## src/rtl/button_conditioner.sv

```systemverilog
// button_conditioner
// Synchronises and debounces a bank of active-low push buttons. Each button
// gets a 2-flop synchroniser and an independent four-state debounce FSM. The
// outputs are a clean active-low level plus one-cycle press and release strobes.
// Optional feature: define BTN_AUTOREPEAT_EN to add auto-repeat press strobes
// while a button is held. When it is undefined, no repeat logic is built.
module button_conditioner #(
  parameter int N_BTN           = 3,
  parameter int DEBOUNCE_CYCLES = 500000,
  parameter int REPEAT_DELAY    = 25000000,
  parameter int REPEAT_PERIOD   = 5000000
) (
  input  logic             clock,
  input  logic             reset,
  input  logic [N_BTN-1:0] btn_n_raw,
  output logic [N_BTN-1:0] btn_n_clean,
  output logic [N_BTN-1:0] press_pulse,
  output logic [N_BTN-1:0] release_pulse
);

  // Debounce FSM encoding
  localparam logic [1:0] ST_UP      = 2'd0;
  localparam logic [1:0] ST_WAIT_DN = 2'd1;
  localparam logic [1:0] ST_DOWN    = 2'd2;
  localparam logic [1:0] ST_WAIT_UP = 2'd3;

  // The debounce counter only needs to reach DEBOUNCE_CYCLES-1, where it is
  // compared for acceptance.
  localparam int              CNT_W    = $clog2(DEBOUNCE_CYCLES + 1);
  localparam logic [CNT_W-1:0] CNT_ZERO = '0;
  localparam logic [CNT_W-1:0] CNT_ONE  = CNT_W'(1);
  localparam logic [CNT_W-1:0] CNT_LAST = CNT_W'(DEBOUNCE_CYCLES - 1);

`ifdef BTN_AUTOREPEAT_EN
  localparam int RPT_MAX = (REPEAT_DELAY > REPEAT_PERIOD) ? REPEAT_DELAY : REPEAT_PERIOD;
  localparam int RPT_W   = $clog2(RPT_MAX + 1);
  localparam logic [RPT_W-1:0] RPT_ZERO      = '0;
  localparam logic [RPT_W-1:0] RPT_ONE       = RPT_W'(1);
  localparam logic [RPT_W-1:0] RPT_DELAY_M1  = RPT_W'(REPEAT_DELAY - 1);
  localparam logic [RPT_W-1:0] RPT_PERIOD_M1 = RPT_W'(REPEAT_PERIOD - 1);
`endif

  genvar gi;
  generate
    for (gi = 0; gi < N_BTN; gi++) begin : g_btn
      logic             s1_reg;
      logic             s2_reg;
      logic [1:0]       state_reg;
      logic [1:0]       state_next;
      logic [CNT_W-1:0] cnt_reg;
      logic [CNT_W-1:0] cnt_next;
      logic             clean_reg;
      logic             clean_next;
      logic             press_reg;
      logic             press_next;
      logic             release_reg;
      logic             release_next;
      logic             accept_press;
      logic             accept_release;

      // Two-flop synchroniser; idles at 1 so reset looks like "released"
      always_ff @(posedge clock) begin
        if (reset) begin
          s1_reg <= 1'b1;
          s2_reg <= 1'b1;
        end else begin
          s1_reg <= btn_n_raw[gi];
          s2_reg <= s1_reg;
        end
      end

      // Debounce FSM: a WAIT state counts consecutive opposite samples and
      // falls back to the stable state on any bounce. The increment only
      // happens below CNT_LAST, so the counter can never wrap.
      always_comb begin
        state_next     = state_reg;
        cnt_next       = cnt_reg;
        clean_next     = clean_reg;
        accept_press   = 1'b0;
        accept_release = 1'b0;
        case (state_reg)
          ST_UP: begin
            cnt_next = CNT_ZERO;
            if (!s2_reg) begin
              // This sample already counts as the first stable low
              state_next = ST_WAIT_DN;
              cnt_next   = CNT_ONE;
            end
          end
          ST_WAIT_DN: begin
            if (s2_reg) begin
              state_next = ST_UP;
              cnt_next   = CNT_ZERO;
            end else if (cnt_reg == CNT_LAST) begin
              state_next   = ST_DOWN;
              cnt_next     = CNT_ZERO;
              clean_next   = 1'b0;
              accept_press = 1'b1;
            end else begin
              cnt_next = cnt_reg + CNT_ONE;
            end
          end
          ST_DOWN: begin
            cnt_next = CNT_ZERO;
            if (s2_reg) begin
              state_next = ST_WAIT_UP;
              cnt_next   = CNT_ONE;
            end
          end
          ST_WAIT_UP: begin
            if (!s2_reg) begin
              state_next = ST_DOWN;
              cnt_next   = CNT_ZERO;
            end else if (cnt_reg == CNT_LAST) begin
              state_next     = ST_UP;
              cnt_next       = CNT_ZERO;
              clean_next     = 1'b1;
              accept_release = 1'b1;
            end else begin
              cnt_next = cnt_reg + CNT_ONE;
            end
          end
          default: begin
            state_next = ST_UP;
            cnt_next   = CNT_ZERO;
            clean_next = 1'b1;
          end
        endcase
      end

`ifdef BTN_AUTOREPEAT_EN
      logic [RPT_W-1:0] rpt_cnt_reg;
      logic [RPT_W-1:0] rpt_cnt_next;
      logic             rpt_first_reg;
      logic             rpt_first_next;
      logic             rpt_strobe;
      logic [RPT_W-1:0] rpt_target;

      // Repeat timer: counts only while stably DOWN (frozen in WAIT_UP). The
      // first interval is the initial delay, later ones are the repeat period.
      always_comb begin
        rpt_cnt_next   = rpt_cnt_reg;
        rpt_first_next = rpt_first_reg;
        rpt_strobe     = 1'b0;
        rpt_target     = rpt_first_reg ? RPT_DELAY_M1 : RPT_PERIOD_M1;
        if (accept_press || accept_release) begin
          rpt_cnt_next   = RPT_ZERO;
          rpt_first_next = 1'b1;
        end else if (state_reg == ST_DOWN && !s2_reg) begin
          if (rpt_cnt_reg == rpt_target) begin
            rpt_strobe     = 1'b1;
            rpt_cnt_next   = RPT_ZERO;
            rpt_first_next = 1'b0;
          end else begin
            rpt_cnt_next = rpt_cnt_reg + RPT_ONE;
          end
        end
      end

      // Repeat timer registers
      always_ff @(posedge clock) begin
        if (reset) begin
          rpt_cnt_reg   <= RPT_ZERO;
          rpt_first_reg <= 1'b1;
        end else begin
          rpt_cnt_reg   <= rpt_cnt_next;
          rpt_first_reg <= rpt_first_next;
        end
      end

      // Press strobe: accepted press or an auto-repeat tick
      always_comb begin
        press_next   = accept_press | rpt_strobe;
        release_next = accept_release;
      end
`else
      // Press strobe: accepted press only
      always_comb begin
        press_next   = accept_press;
        release_next = accept_release;
      end
`endif

      // FSM state and registered outputs
      always_ff @(posedge clock) begin
        if (reset) begin
          state_reg   <= ST_UP;
          cnt_reg     <= CNT_ZERO;
          clean_reg   <= 1'b1;
          press_reg   <= 1'b0;
          release_reg <= 1'b0;
        end else begin
          state_reg   <= state_next;
          cnt_reg     <= cnt_next;
          clean_reg   <= clean_next;
          press_reg   <= press_next;
          release_reg <= release_next;
        end
      end

      assign btn_n_clean[gi]   = clean_reg;
      assign press_pulse[gi]   = press_reg;
      assign release_pulse[gi] = release_reg;
    end
  endgenerate

endmodule
```

## config.mk

```make
export PLATFORM = ihp-sg13g2
export DESIGN_NAME = button_conditioner
export DESIGN_NICKNAME = d
export VERILOG_FILES = /design/src/rtl/button_conditioner.sv
export SDC_FILE = /design/constraint.sdc
export NUM_CORES = 1
export LEC_CHECK = 0
export BUFFER_PORTS_ARGS = -buffer_cell sg13g2_buf_1
export CAP_MARGIN = 20
export CORE_MARGIN = 30
export CORE_UTILIZATION = 40
export DETAILED_ROUTE_END_ITERATION = 10
export PLACE_DENSITY_LB_ADDON = 0.05
export SYNTH_ARGS = -nofsm -noshare
export SYNTH_HDL_FRONTEND = slang
export SYNTH_SLANG_ARGS = --single-unit
```

## constraint.sdc

```tcl
create_clock -name clock -period 2.5 [get_ports clock]
set_input_delay 0 -clock clock [delete_from_list [all_inputs] [get_ports clock]]
set_output_delay 0 -clock clock [all_outputs]
set_load 0.02 [all_outputs]
```

==> results.md, run 1 <==
- Outcome: finished, violations left
- Failing checks: fanout limit
- Grt total ovfl: 0
- Post-Route WL: 8.70 mm
- Placed Instances: 448
- Core area: roughly 17,000 um^2
- DRT Pass-1 Iters: 3
- Hold Path End: g_btn[1].s1_reg
- Fill count: around 980
- Period utilization: 0.540
- DRC: 0
- Sequential share of power: 0.668
- Via-to-Cell Ratio: between 5 and 6
- Metal3 usage: 0.0604
- Count of input and output buffers: 13
- Crit path kind: reg -> reg
- Critical Path Start: g_btn[1].cnt_reg[0]
- Ys flop type: dfrbpq_1
- Routed wire length per instance: 18.5 um
- Endpoints failing setup: 0
- P&R area growth vs syn: 15.4%
- Worst hold path depth: 3
- Most used routing layer in global routing: Metal2
- Fin crit period: 1.35 ns
- CTS Sinks: 78
- Metal2 Use GR: 0.0842
- Sequential area share after synthesis: 0.571
- Mapped Area: 6690 um^2
- Antenna Nets Post-Route: 0
- Tap Count: 0
- Power Density: 328 nW/um^2
- Post-route insts no fill: approximately 470
- Inserted Clock Buffers: 17
- Pre-CTS WS: 1.16 ns
- NetSw: 346 uW
- Logic pwr share: 0.016
- Total track usage: 0.0356
- Clock Power Share: 0.316
- R2R depth: 5
- Fmax: 740 MHz
- P_leak: 0.577 uW
- Count leader, synth: dfrbpq_1
- Die Ht: ~190 um
- Max-fanout violation count: 1
- Hold Path Origin: btn_n_raw[1]
- Hold Fails Final Rpt: 0
- CTS H-tree lvls: 4
- Vias in the first global route: between 2,000 and 2,500
- Crit path max fanout: 5
- CTS tree: built
- Worst Tran Pin Value: between 0.3 and 0.4 ns
- Pwr Total: 2530 uW
- I/O pin cnt: 14
- Relative slew slack: 0.864
- Post-synth top area share: 0.571
- Starting Density: 0.405
- Max-slew violation count: 0
- Clock Tree Buf Depth: 2
- Max reg flops: 57
- DIE AREA: between 30,000 and 40,000 um^2
- Synthesis Warnings: 1
- Largest net degree at the start of global routing: 17
- Seq cells post-synth: 78
- Hold Path Class: in -> reg
- Skew final: roughly 0.0026 ns
- Average cell area after synthesis: 18.1 um^2
- Critical path required time: 2.72 ns
- Antenna violations before repair: 0
- Die X: between 150 and 200 um
- Most frequent cells after synthesis: dfrbpq_1 (78), nor2_1 (68), xnor2_1 (39)
- Clk Latency, worst-skew pair: around 0.33 ns
- Root buf cell: buf_4
- Setup TNS: 0 ns
- Startpoint types: flip-flop
- Grt Metal4 use: 0
- R2R Path End: g_btn[1].clean_reg
- NumNets Final: 476
- Clock-pin slew on the worst setup and hold paths: 0.03 ns
- Share of layout cells above drive strength 1: 0.0552
- Worst flop-to-flop path startpoint: g_btn[1].cnt_reg[0]
- First-pass GRT wire length: 14.7 mm
- Synth cell types: 32
- R2R Setup Slk: 1.15 ns
- Area contributors post-synth: dfrbpq_1 (57%), xnor2_1 (8.5%), nor2_1 (7.4%)
- Cell Rows: 34
- CP arrival: around 1.6 ns
- Max IR drop VDD: 5420 uV
- # Max-Cap Violations: 0
- CP Capture Type: flip-flop
- Switching portion of total power: 0.137
- Initial drt markers: between 70 and 80
- RSZ-0062 raised after global routing: no
- Final setup margin: 1.15 ns
- Internal Power: 2180 uW
- Vias: 2,375
- Dpl hpwl: 6.51 mm
- Diode count: 0
- Leading area contributor after synthesis: dfrbpq_1
- Placer Congestion: 0.473
- Synth Instances: 370
worst max-delay path, stage by stage (launching register included):
cell and delay (ns):
dfrbpq_1 0.23, nand4_1 0.31, nor4_2 0.22, and3_2 0.21, mux2_1 0.17, a21o_1 0.11
cell usage in the layout, fill, tap and decap left out, types with 2 or more instances in the layout:
cell,Yosys,final
a21o_1,9,9
a21oi_1,9,9
and2_1,2,2
and4_1,4,4
buf_1,17,20
buf_8,0,16
dfrbpq_1,78,78
dlygate4sd3_1,0,4
inv_1,21,23
mux2_1,3,3
nand2_1,21,21
nand2b_1,8,8
nand3_1,11,11
nand3b_1,2,2
nand4_1,12,12
nor2_1,68,68
nor2b_1,5,5
nor3_1,15,15
nor4_1,3,3
nor4_2,4,4
or2_1,12,12
or3_1,2,2
tiehi,1,78
xnor2_1,39,39
xor2_1,14,14
kinds of logic after synthesis:
logic type,share of synthesized area
buffers and inverters,0.0382
other,0.00108
multiplexers,0.00813
XOR/XNOR,0.115
flip-flops,0.571
AO/OA/AOI/OAI,0.0306
AND/OR/NAND/NOR,0.236
power by group through the flow:
stage | Clock (uW) | Combinational, uW | Sequential (uW)
finish | 799 | 40.4 | 1690
global route | 881 | 47.6 | 1690
CTS | 829 | 40.4 | 1690
detailed placement | 0 | 36.5 | 1710
global placement | 0 | 36.3 | 1710
floorplan | 0 | 29.9 | 1710
routing by layer:
metal / wire length (um) / share of wire / vias to the layer above
Metal5: 0 / 0 / -
Metal4: 17 / 0.0020 / 0
Metal3: 3950 / 0.45 / 4
Metal2: 4740 / 0.54 / 986
Metal1: - / - / 1385
worst max path at each step:
stage                                 to  depth (start not counted)
detailed placement    g_btn[1].clean_reg                          5
floorplan             g_btn[1].clean_reg                          5
CTS                   g_btn[1].clean_reg                          5
finish                g_btn[1].clean_reg                          5
global route        g_btn[1].cnt_reg[17]                          6
global placement      g_btn[0].clean_reg                          5
stage by stage:
step / hold slack, ns / utilization / cell area (um^2)
after floorplan: 0.105 / - / 7250
after global placement: 0.167 / 0.439 / 7260
after detailed placement: 0.171 / 0.439 / 7260
after CTS: 0.186 / 0.467 / 7720
after global routing: 0.182 / 0.467 / 7720
final: 0.197 / 0.467 / 7720
timing repair:
item                      4_1_cts  5_1_grt
hold endpoints to repair        4        0
resized for setup               0        0
hold buffers                    4        0
setup buffers                   0        0
cell type report:
| class | instances | area [um^2] | share of cell area |
|---|---|---|---|
| flip-flops and latches | 78 | 3820 | 0.495 |
| tie cells | 78 | 566 | 0.0733 |
| clock inverters | 2 | 10.9 | 0.00141 |
| repair buffers | 24 | 210 | 0.0272 |
| clock buffers | 17 | 392 | 0.0507 |
| inverters | 21 | 114 | 0.0148 |
| multi-input cells | 251 | 2610 | 0.338 |
No activity file was read; power rests on OpenSTA's default activity.
==> inputs of run 2 (changes only) <==
--- a/config.mk
+++ b/config.mk
@@ -5,6 +5,7 @@
 export SDC_FILE = /design/constraint.sdc
 export NUM_CORES = 1
 export LEC_CHECK = 0
+export ABC_AREA = 1
 export BUFFER_PORTS_ARGS = -buffer_cell sg13g2_buf_1
 export CAP_MARGIN = 20
 export CORE_MARGIN = 30
==> constraint.sdc (replaced) <==
create_clock -name clock -period 1.11 [get_ports clock]
set_input_delay 0 -clock clock [delete_from_list [all_inputs] [get_ports clock]]
set_output_delay 0 -clock clock [all_outputs]
set_load 0.02 [all_outputs]
==> run 2 against run 1 <==
Effect of this change: the run ends with fanout limit, setup timing unresolved; first-iteration DRC count rose by 11%; wire length rose by 16%; die area fell by 2.9%; non-clock buffer count rose by 145; sequential cell count did not move; sequential share of layout area fell by 7.3 points; synthesized cell count rose by 4.6%; utilization rose by 11 points; clock power rose by 140%; clock skew rose by 0.0030 ns; critical path type unchanged; largest cell class unchanged.
==> results.md, run 2 <==
- Clock Tree Buf Depth: 2
- Hold Path Class: in -> reg
- Cell Rows: 33
- Switching portion of total power: 0.138
- Leading area contributor after synthesis: dfrbpq_1
- Period utilization: 1.27
- Share of layout cells above drive strength 1: 0.217
- Sequential share of power: 0.652
- Critical path required time: 1.32 ns
- NetSw: around 800 uW
- R2R Setup Slk: -0.30 ns
- Hold Fails Final Rpt: 0
- DRT Pass-1 Iters: 4
- Via-to-Cell Ratio: ~4.6
- Vias in the first global route: 3,088
- Antenna Nets Post-Route: 0
- Relative slew slack: 0.926
- Endpoints failing setup: 29
- Die Ht: between 150 and 200 um
- Average cell area after synthesis: 16.6 um^2
- Synthesis Warnings: 1
- Worst Tran Pin Value: about 0.19 ns
- Critical Path Start: g_btn[2].cnt_reg[1]
- Routed wire length per instance: 15.6 um
- I/O pin cnt: 14
- P_leak: approximately 0.45 uW
- Skew final: 0.00558 ns
- Commonest cells after routing, fill and taps aside: buf_1 (151), tiehi (78), dfrbpq_1 (70)
- Synth cell types: 24
- Inserted Clock Buffers: 17
- # Max-Cap Violations: 0
- Max IR drop VDD: 9850 uV
- Sequential area share after synthesis: 0.596
- RSZ-0062 raised after global routing: yes
- Internal Power: 5010 uW
- Count leader, synth: dfrbpq_1
- Post-Route WL: 10.1 mm
- Post-route insts no fill: 650
- Root buf cell: buf_4
- Startpoint types: flip-flop
- Max reg flops: 57
- Utilization after layout: 0.578
- Max-fanout violation count: 1
- Power Density: between 600 and 700 nW/um^2
- Tap Count: 0
- Die X: 187 um
- Antenna violations before repair: 0
- Setup TNS: -6.21 ns
- P&R area growth vs syn: 41.9%
- Placed Instances: 587
- CP arrival: 1.62 ns
- Final setup margin: -0.301 ns
- Seq cells post-synth: 78
- CP Capture Type: flip-flop
- Grt total ovfl: 0
- NumNets Final: 644
- First-pass GRT wire length: 16.3 mm
- R2R Path End: g_btn[2].cnt_reg[18]
- Max-slew violation count: 0
- Logic pwr share: 0.013
- Vias: about 3,000
- Post-synth top area share: 0.596
- Clock Power Share: 0.335
- Fin crit period: 1.41 ns
- Diode count: 0
- Core area: 15,700 um^2
- Placer Congestion: about 0.48
- Largest net degree at the start of global routing: 17
- Failing checks: fanout limit, setup timing
- CTS Sinks: 78
- Clk Latency, worst-skew pair: roughly 0.33 ns
- CTS H-tree lvls: 4
- Crit path kind: reg -> reg
- Crit path max fanout: 3
- Ys flop type: dfrbpq_1
- R2R depth: 13
- Total track usage: 0.0402
- Synth Instances: 387
- Outcome: finished, violations left
- Mapped Area: 6410 um^2
- DIE AREA: 34,800 um^2
- Hold WS: 0.194 ns
- CTS tree: built
- Crit path to: g_btn[2].cnt_reg[18]
- Dpl hpwl: a little over 7 mm
- Count of input and output buffers: 13
- Most frequent cells after synthesis: dfrbpq_1 (78), nor2_1 (74), inv_1 (54)
- Area contributors post-synth: dfrbpq_1 (60%), nor2_1 (8.4%), nor3_1 (6.2%)
- Clock-pin slew on the worst setup and hold paths: 0.03 ns
- DRC: 0
- Initial drt markers: 81
- Starting Density: 0.407
- Worst flop-to-flop path startpoint: g_btn[2].cnt_reg[1]
- Most common cell after layout, fill and taps aside: buf_1
- Fmax: 709 MHz
-- run 2: changes by cell type after synthesis, moves of 7 or more --
cell / before / now
xnor2_1: 39 / 7
a21o_1: 9 / 2
or2_1: 12 / 0
nor3_1: 15 / 44
inv_1: 21 / 54
xor2_1: 14 / 3
-- run 2: kinds of logic (layout without fill, tap and decap cells) --
logic type                count (synthesis)  in the layout  share of synthesized area
other                                     1             78                    0.00113
and+or+nand+nor                         211            211                      0.290
AOI/OAI and AO/OA                        20             20                     0.0294
buffers and inverters                    67            253                     0.0606
xor gates and xnor gates                 10             10                     0.0226
DFF                                      78             78                      0.596
-- run 2: cell type report --
type                    instances  area, um^2
flip-flops and latches         78        3840
multi-input cells             241        2530
clock buffers                  28         472
tie cells                      78         566
inverters                      54         323
clock inverters                 2        10.9
fillers                       907        6650
repair buffers                169        1360
-- run 2: through the flow --
stage	setup slack [ns]	cell area, um^2	total power [uW]
finish	-0.301	9100	5810
global route	-0.470	9100	5980
CTS	-0.315	8750	5860
detailed placement	-0.312	7910	3880
global placement	-0.310	7910	3880
floorplan	-0.416	7000	3870
-- run 2: repair_timing --
action | 4_1_cts | 5_1_grt
setup endpoints to repair | 42 | 55
hold buffers | 4 | 0
gates resized for setup | 34 | 69
setup buffers | 23 | 23
hold endpoints to repair | 6 | 0
pin swaps | 14 | 15
-- run 2: per-layer routing --
layer | share of wire | GRT usage | wire length, um
Metal5 | 0.00089 | 0 | 9
Metal4 | 0.0079 | 0 | 80
Metal3 | 0.40 | 0.0647 | 4040
Metal2 | 0.59 | 0.0998 | 6010
-- run 2: worst min-delay path by stage --
stage / startpoint / end / slack (ns) / cells past startpoint
after floorplan: btn_n_raw[0] / g_btn[0].s1_reg / 0.1 / 1
after global placement: btn_n_raw[0] / g_btn[0].s1_reg / 0.16 / 2
after detailed placement: btn_n_raw[0] / g_btn[0].s1_reg / 0.16 / 2
after CTS: btn_n_raw[2] / g_btn[2].s1_reg / 0.18 / 3
final: btn_n_raw[0] / g_btn[0].s1_reg / 0.19 / 3
after global routing: btn_n_raw[2] / g_btn[2].s1_reg / 0.16 / 3
-- run 2: power groups by stage --
stage | logic, uW | registers [uW] | clock network (uW)
2_1_floorplan | 45.1 | 3830 | 0
3_3_place_gp | 57.8 | 3830 | 0
3_5_place_dp | 58.8 | 3830 | 0
4_1_cts | 67.9 | 3790 | 2000
5_1_grt | 84.8 | 3780 | 2110
6_report | 72.8 | 3790 | 1950
-- run 2: critical path: stages, from the launching register on --
cell and delay [ns]:
dfrbpq_2 0.19, nand2_2 0.05, nor2b_2 0.07, nand2_2 0.07, nor2b_2 0.06, nand3_1 0.10, nor2_2 0.08, nand2_2 0.06
nor2b_2 0.06, nand3_1 0.12, buf_2 0.12, nor4_2 0.14, a21oi_1 0.11, nor2_1 0.06
==> inputs of run 3 (changes only) <==
--- a/config.mk
+++ b/config.mk
@@ -11,6 +11,7 @@
 export CORE_MARGIN = 30
 export CORE_UTILIZATION = 40
 export DETAILED_ROUTE_END_ITERATION = 10
+export MAX_ROUTING_LAYER = Metal4
 export PLACE_DENSITY_LB_ADDON = 0.05
 export SYNTH_ARGS = -nofsm -noshare
 export SYNTH_HDL_FRONTEND = slang
==> run 3 against run 2 <==
Effect of this change: the run still ends with fanout limit, setup timing unresolved; combinational power about the same; fmax fell by 0.40%; power about the same; clock power is essentially flat; sequential cell count unchanged; cell area unchanged; register-to-register slack about the same; final cell count unchanged; utilization unchanged; clock-buffer cell count is the same; sequential power is essentially flat.
==> results.md, run 3 (same netlist as run 2, synthesis figures left out) <==
- Outcome: finished, violations left
- Failing checks: fanout limit, setup timing
- Power Density: 638 nW/um^2
- Die Ht: roughly 190 um
- CP arrival: around 1.6 ns
- Critical path required time: 1.32 ns
- Pre-CTS WS: -0.312 ns
- Clock Power Share: 0.335
- Initial drt markers: 68
- Metal2 wire length: ~6 mm
- Internal Power: around 5000 uW
- Placed Instances: 587
- Cell Rows: 33
- Sequential share of power: 0.652
- RSZ-0062 raised after global routing: yes
- Max-slew violation count: 0
- Largest net degree at the start of global routing: 17
- Period utilization: 1.28
- Startpoint types: flip-flop
- Vias: 2,964
- Clock-pin slew on the worst setup and hold paths: 0.03 ns
- Logic pwr share: 0.013
- Crit path max fanout: 4
- NumNets Final: 644
- I/O pin cnt: 14
- Post-Route WL: 10.1 mm
- Fmax: 706 MHz
- Post-layout instance area: approximately 9100 um^2
- Root buf cell: buf_4
- CTS H-tree lvls: 4
- Worst Tran Pin Value: 0.187 ns
- CTS tree: built
- # Max-Cap Violations: 0
- DRT Pass-1 Iters: 4
- Most common cell after layout, fill and taps aside: buf_1
- Max reg flops: 57
- Die X: 187 um
- Core area: 15,700 um^2
- Via-to-Cell Ratio: 4.56
- Routed wire length per instance: 15.6 um
- Max IR drop VDD: 9860 uV
- Post-route insts no fill: between 600 and 700
- DRC: 0
- Dpl hpwl: 7.10 mm
- Placed Instance Area: slightly below 8000 um^2
- Count of input and output buffers: 13
- Diode count: 0
- Hold WS: slightly below 0.2 ns
- Share of layout cells above drive strength 1: 0.217
- DIE AREA: 34,800 um^2
- CP Capture Type: flip-flop
- P&R area growth vs syn: 41.9%
- Antenna violations before repair: 0
- Tap Count: 0
- Clk Latency, worst-skew pair: ~0.33 ns
- Max-fanout violation count: 1
- Commonest cells after routing, fill and taps aside: buf_1 (151), tiehi (78), dfrbpq_1 (70)
- Crit path kind: reg -> reg
- Hold Fails Final Rpt: 0
- Vias in the first global route: 3,120
- Starting Density: 0.407
- Switching portion of total power: 0.138
- Endpoints failing setup: 29
- Clock Tree Buf Depth: 2
- Utilization after layout: 0.578
- First-pass GRT wire length: 16.3 mm
- Hold Path Class: in -> reg
- Placer Congestion: just under 0.6
- Skew final: between 0.006 and 0.007 ns
- Grt total ovfl: 0
- P_leak: 0.447 uW
- Wire length on Metal3: just over 4 mm
- Total track usage: 0.0557
- Antenna Nets Post-Route: 0
- Inserted Clock Buffers: 17
- Metal4 wire len: 76 um
- Fin crit period: 1.42 ns
- Relative slew slack: 0.925
- Final setup margin: -0.306 ns
- NetSw: roughly 800 uW
- CTS Sinks: 78
run 3: cell counts in the layout (fill, tap and decap cells not counted):
No cell type changed its count.
run 3: what timing repair did:
item,CTS,global route
pin swaps,14,15
hold buffers,4,0
resized for setup,34,69
setup buffers,23,23
hold endpoints to repair,6,0
setup endpoints to repair,42,55
run 3: power by group through the flow:
| stage | clock [uW] | sequential, uW | combinational [uW] |
|---|---|---|---|
| final | 1950 | 3790 | 72.9 |
| after detailed placement | 0 | 3830 | 58.8 |
| after CTS | 2000 | 3790 | 67.9 |
| after global routing | 2110 | 3780 | 84.7 |
| after floorplan | 0 | 3830 | 45.1 |
| after global placement | 0 | 3830 | 57.8 |
run 3: metrics by stage:
| step | total power [uW] | TNS, ns |
|---|---|---|
| finish | 5810 | -6.21 |
| global route | 5980 | -10.90 |
| CTS | 5860 | -6.18 |
| detailed placement | 3880 | -6.64 |
| global placement | 3880 | -5.90 |
| floorplan | 3870 | -6.04 |
run 3: metal layers:
layer	global-route usage	vias to the layer above	part of all wire
Metal1	-	1749	-
Metal2	0.0998	1192	0.59
Metal3	0.0647	23	0.40
Metal4	0	0	0.0075
Metal5	-	-	0
run 3: final timing paths:
path                                          start                    to  slack (ns)  depth (start not counted)
worst min-delay path                   btn_n_raw[0]       g_btn[0].s1_reg        0.19                          3
worst min register to register      g_btn[0].s1_reg       g_btn[0].s2_reg        0.26                          1
worst max register to register  g_btn[0].cnt_reg[2]  g_btn[0].cnt_reg[18]       -0.31                         11
worst max-delay path            g_btn[0].cnt_reg[2]  g_btn[0].cnt_reg[18]       -0.31                         11
run 3: critical path: stages (launching register included):
cell	delay, ns
dfrbpq_1	0.18
nand3_1	0.12
nor3_2	0.10
nand4_1	0.11
buf_2	0.11
nor3_2	0.07
nand4_1	0.10
buf_2	0.11
nor3_2	0.14
nand3_1	0.11
nand2b_1	0.06
nor2b_2	0.09
run 3: cell type report:
type | count | area (um^2)
flip-flops and latches | 78 | 3840
multi-input cells | 241 | 2530
repair buffers | 169 | 1360
clock inverters | 2 | 10.9
fillers | 907 | 6650
inverters | 54 | 323
tie cells | 78 | 566
clock buffers | 28 | 472
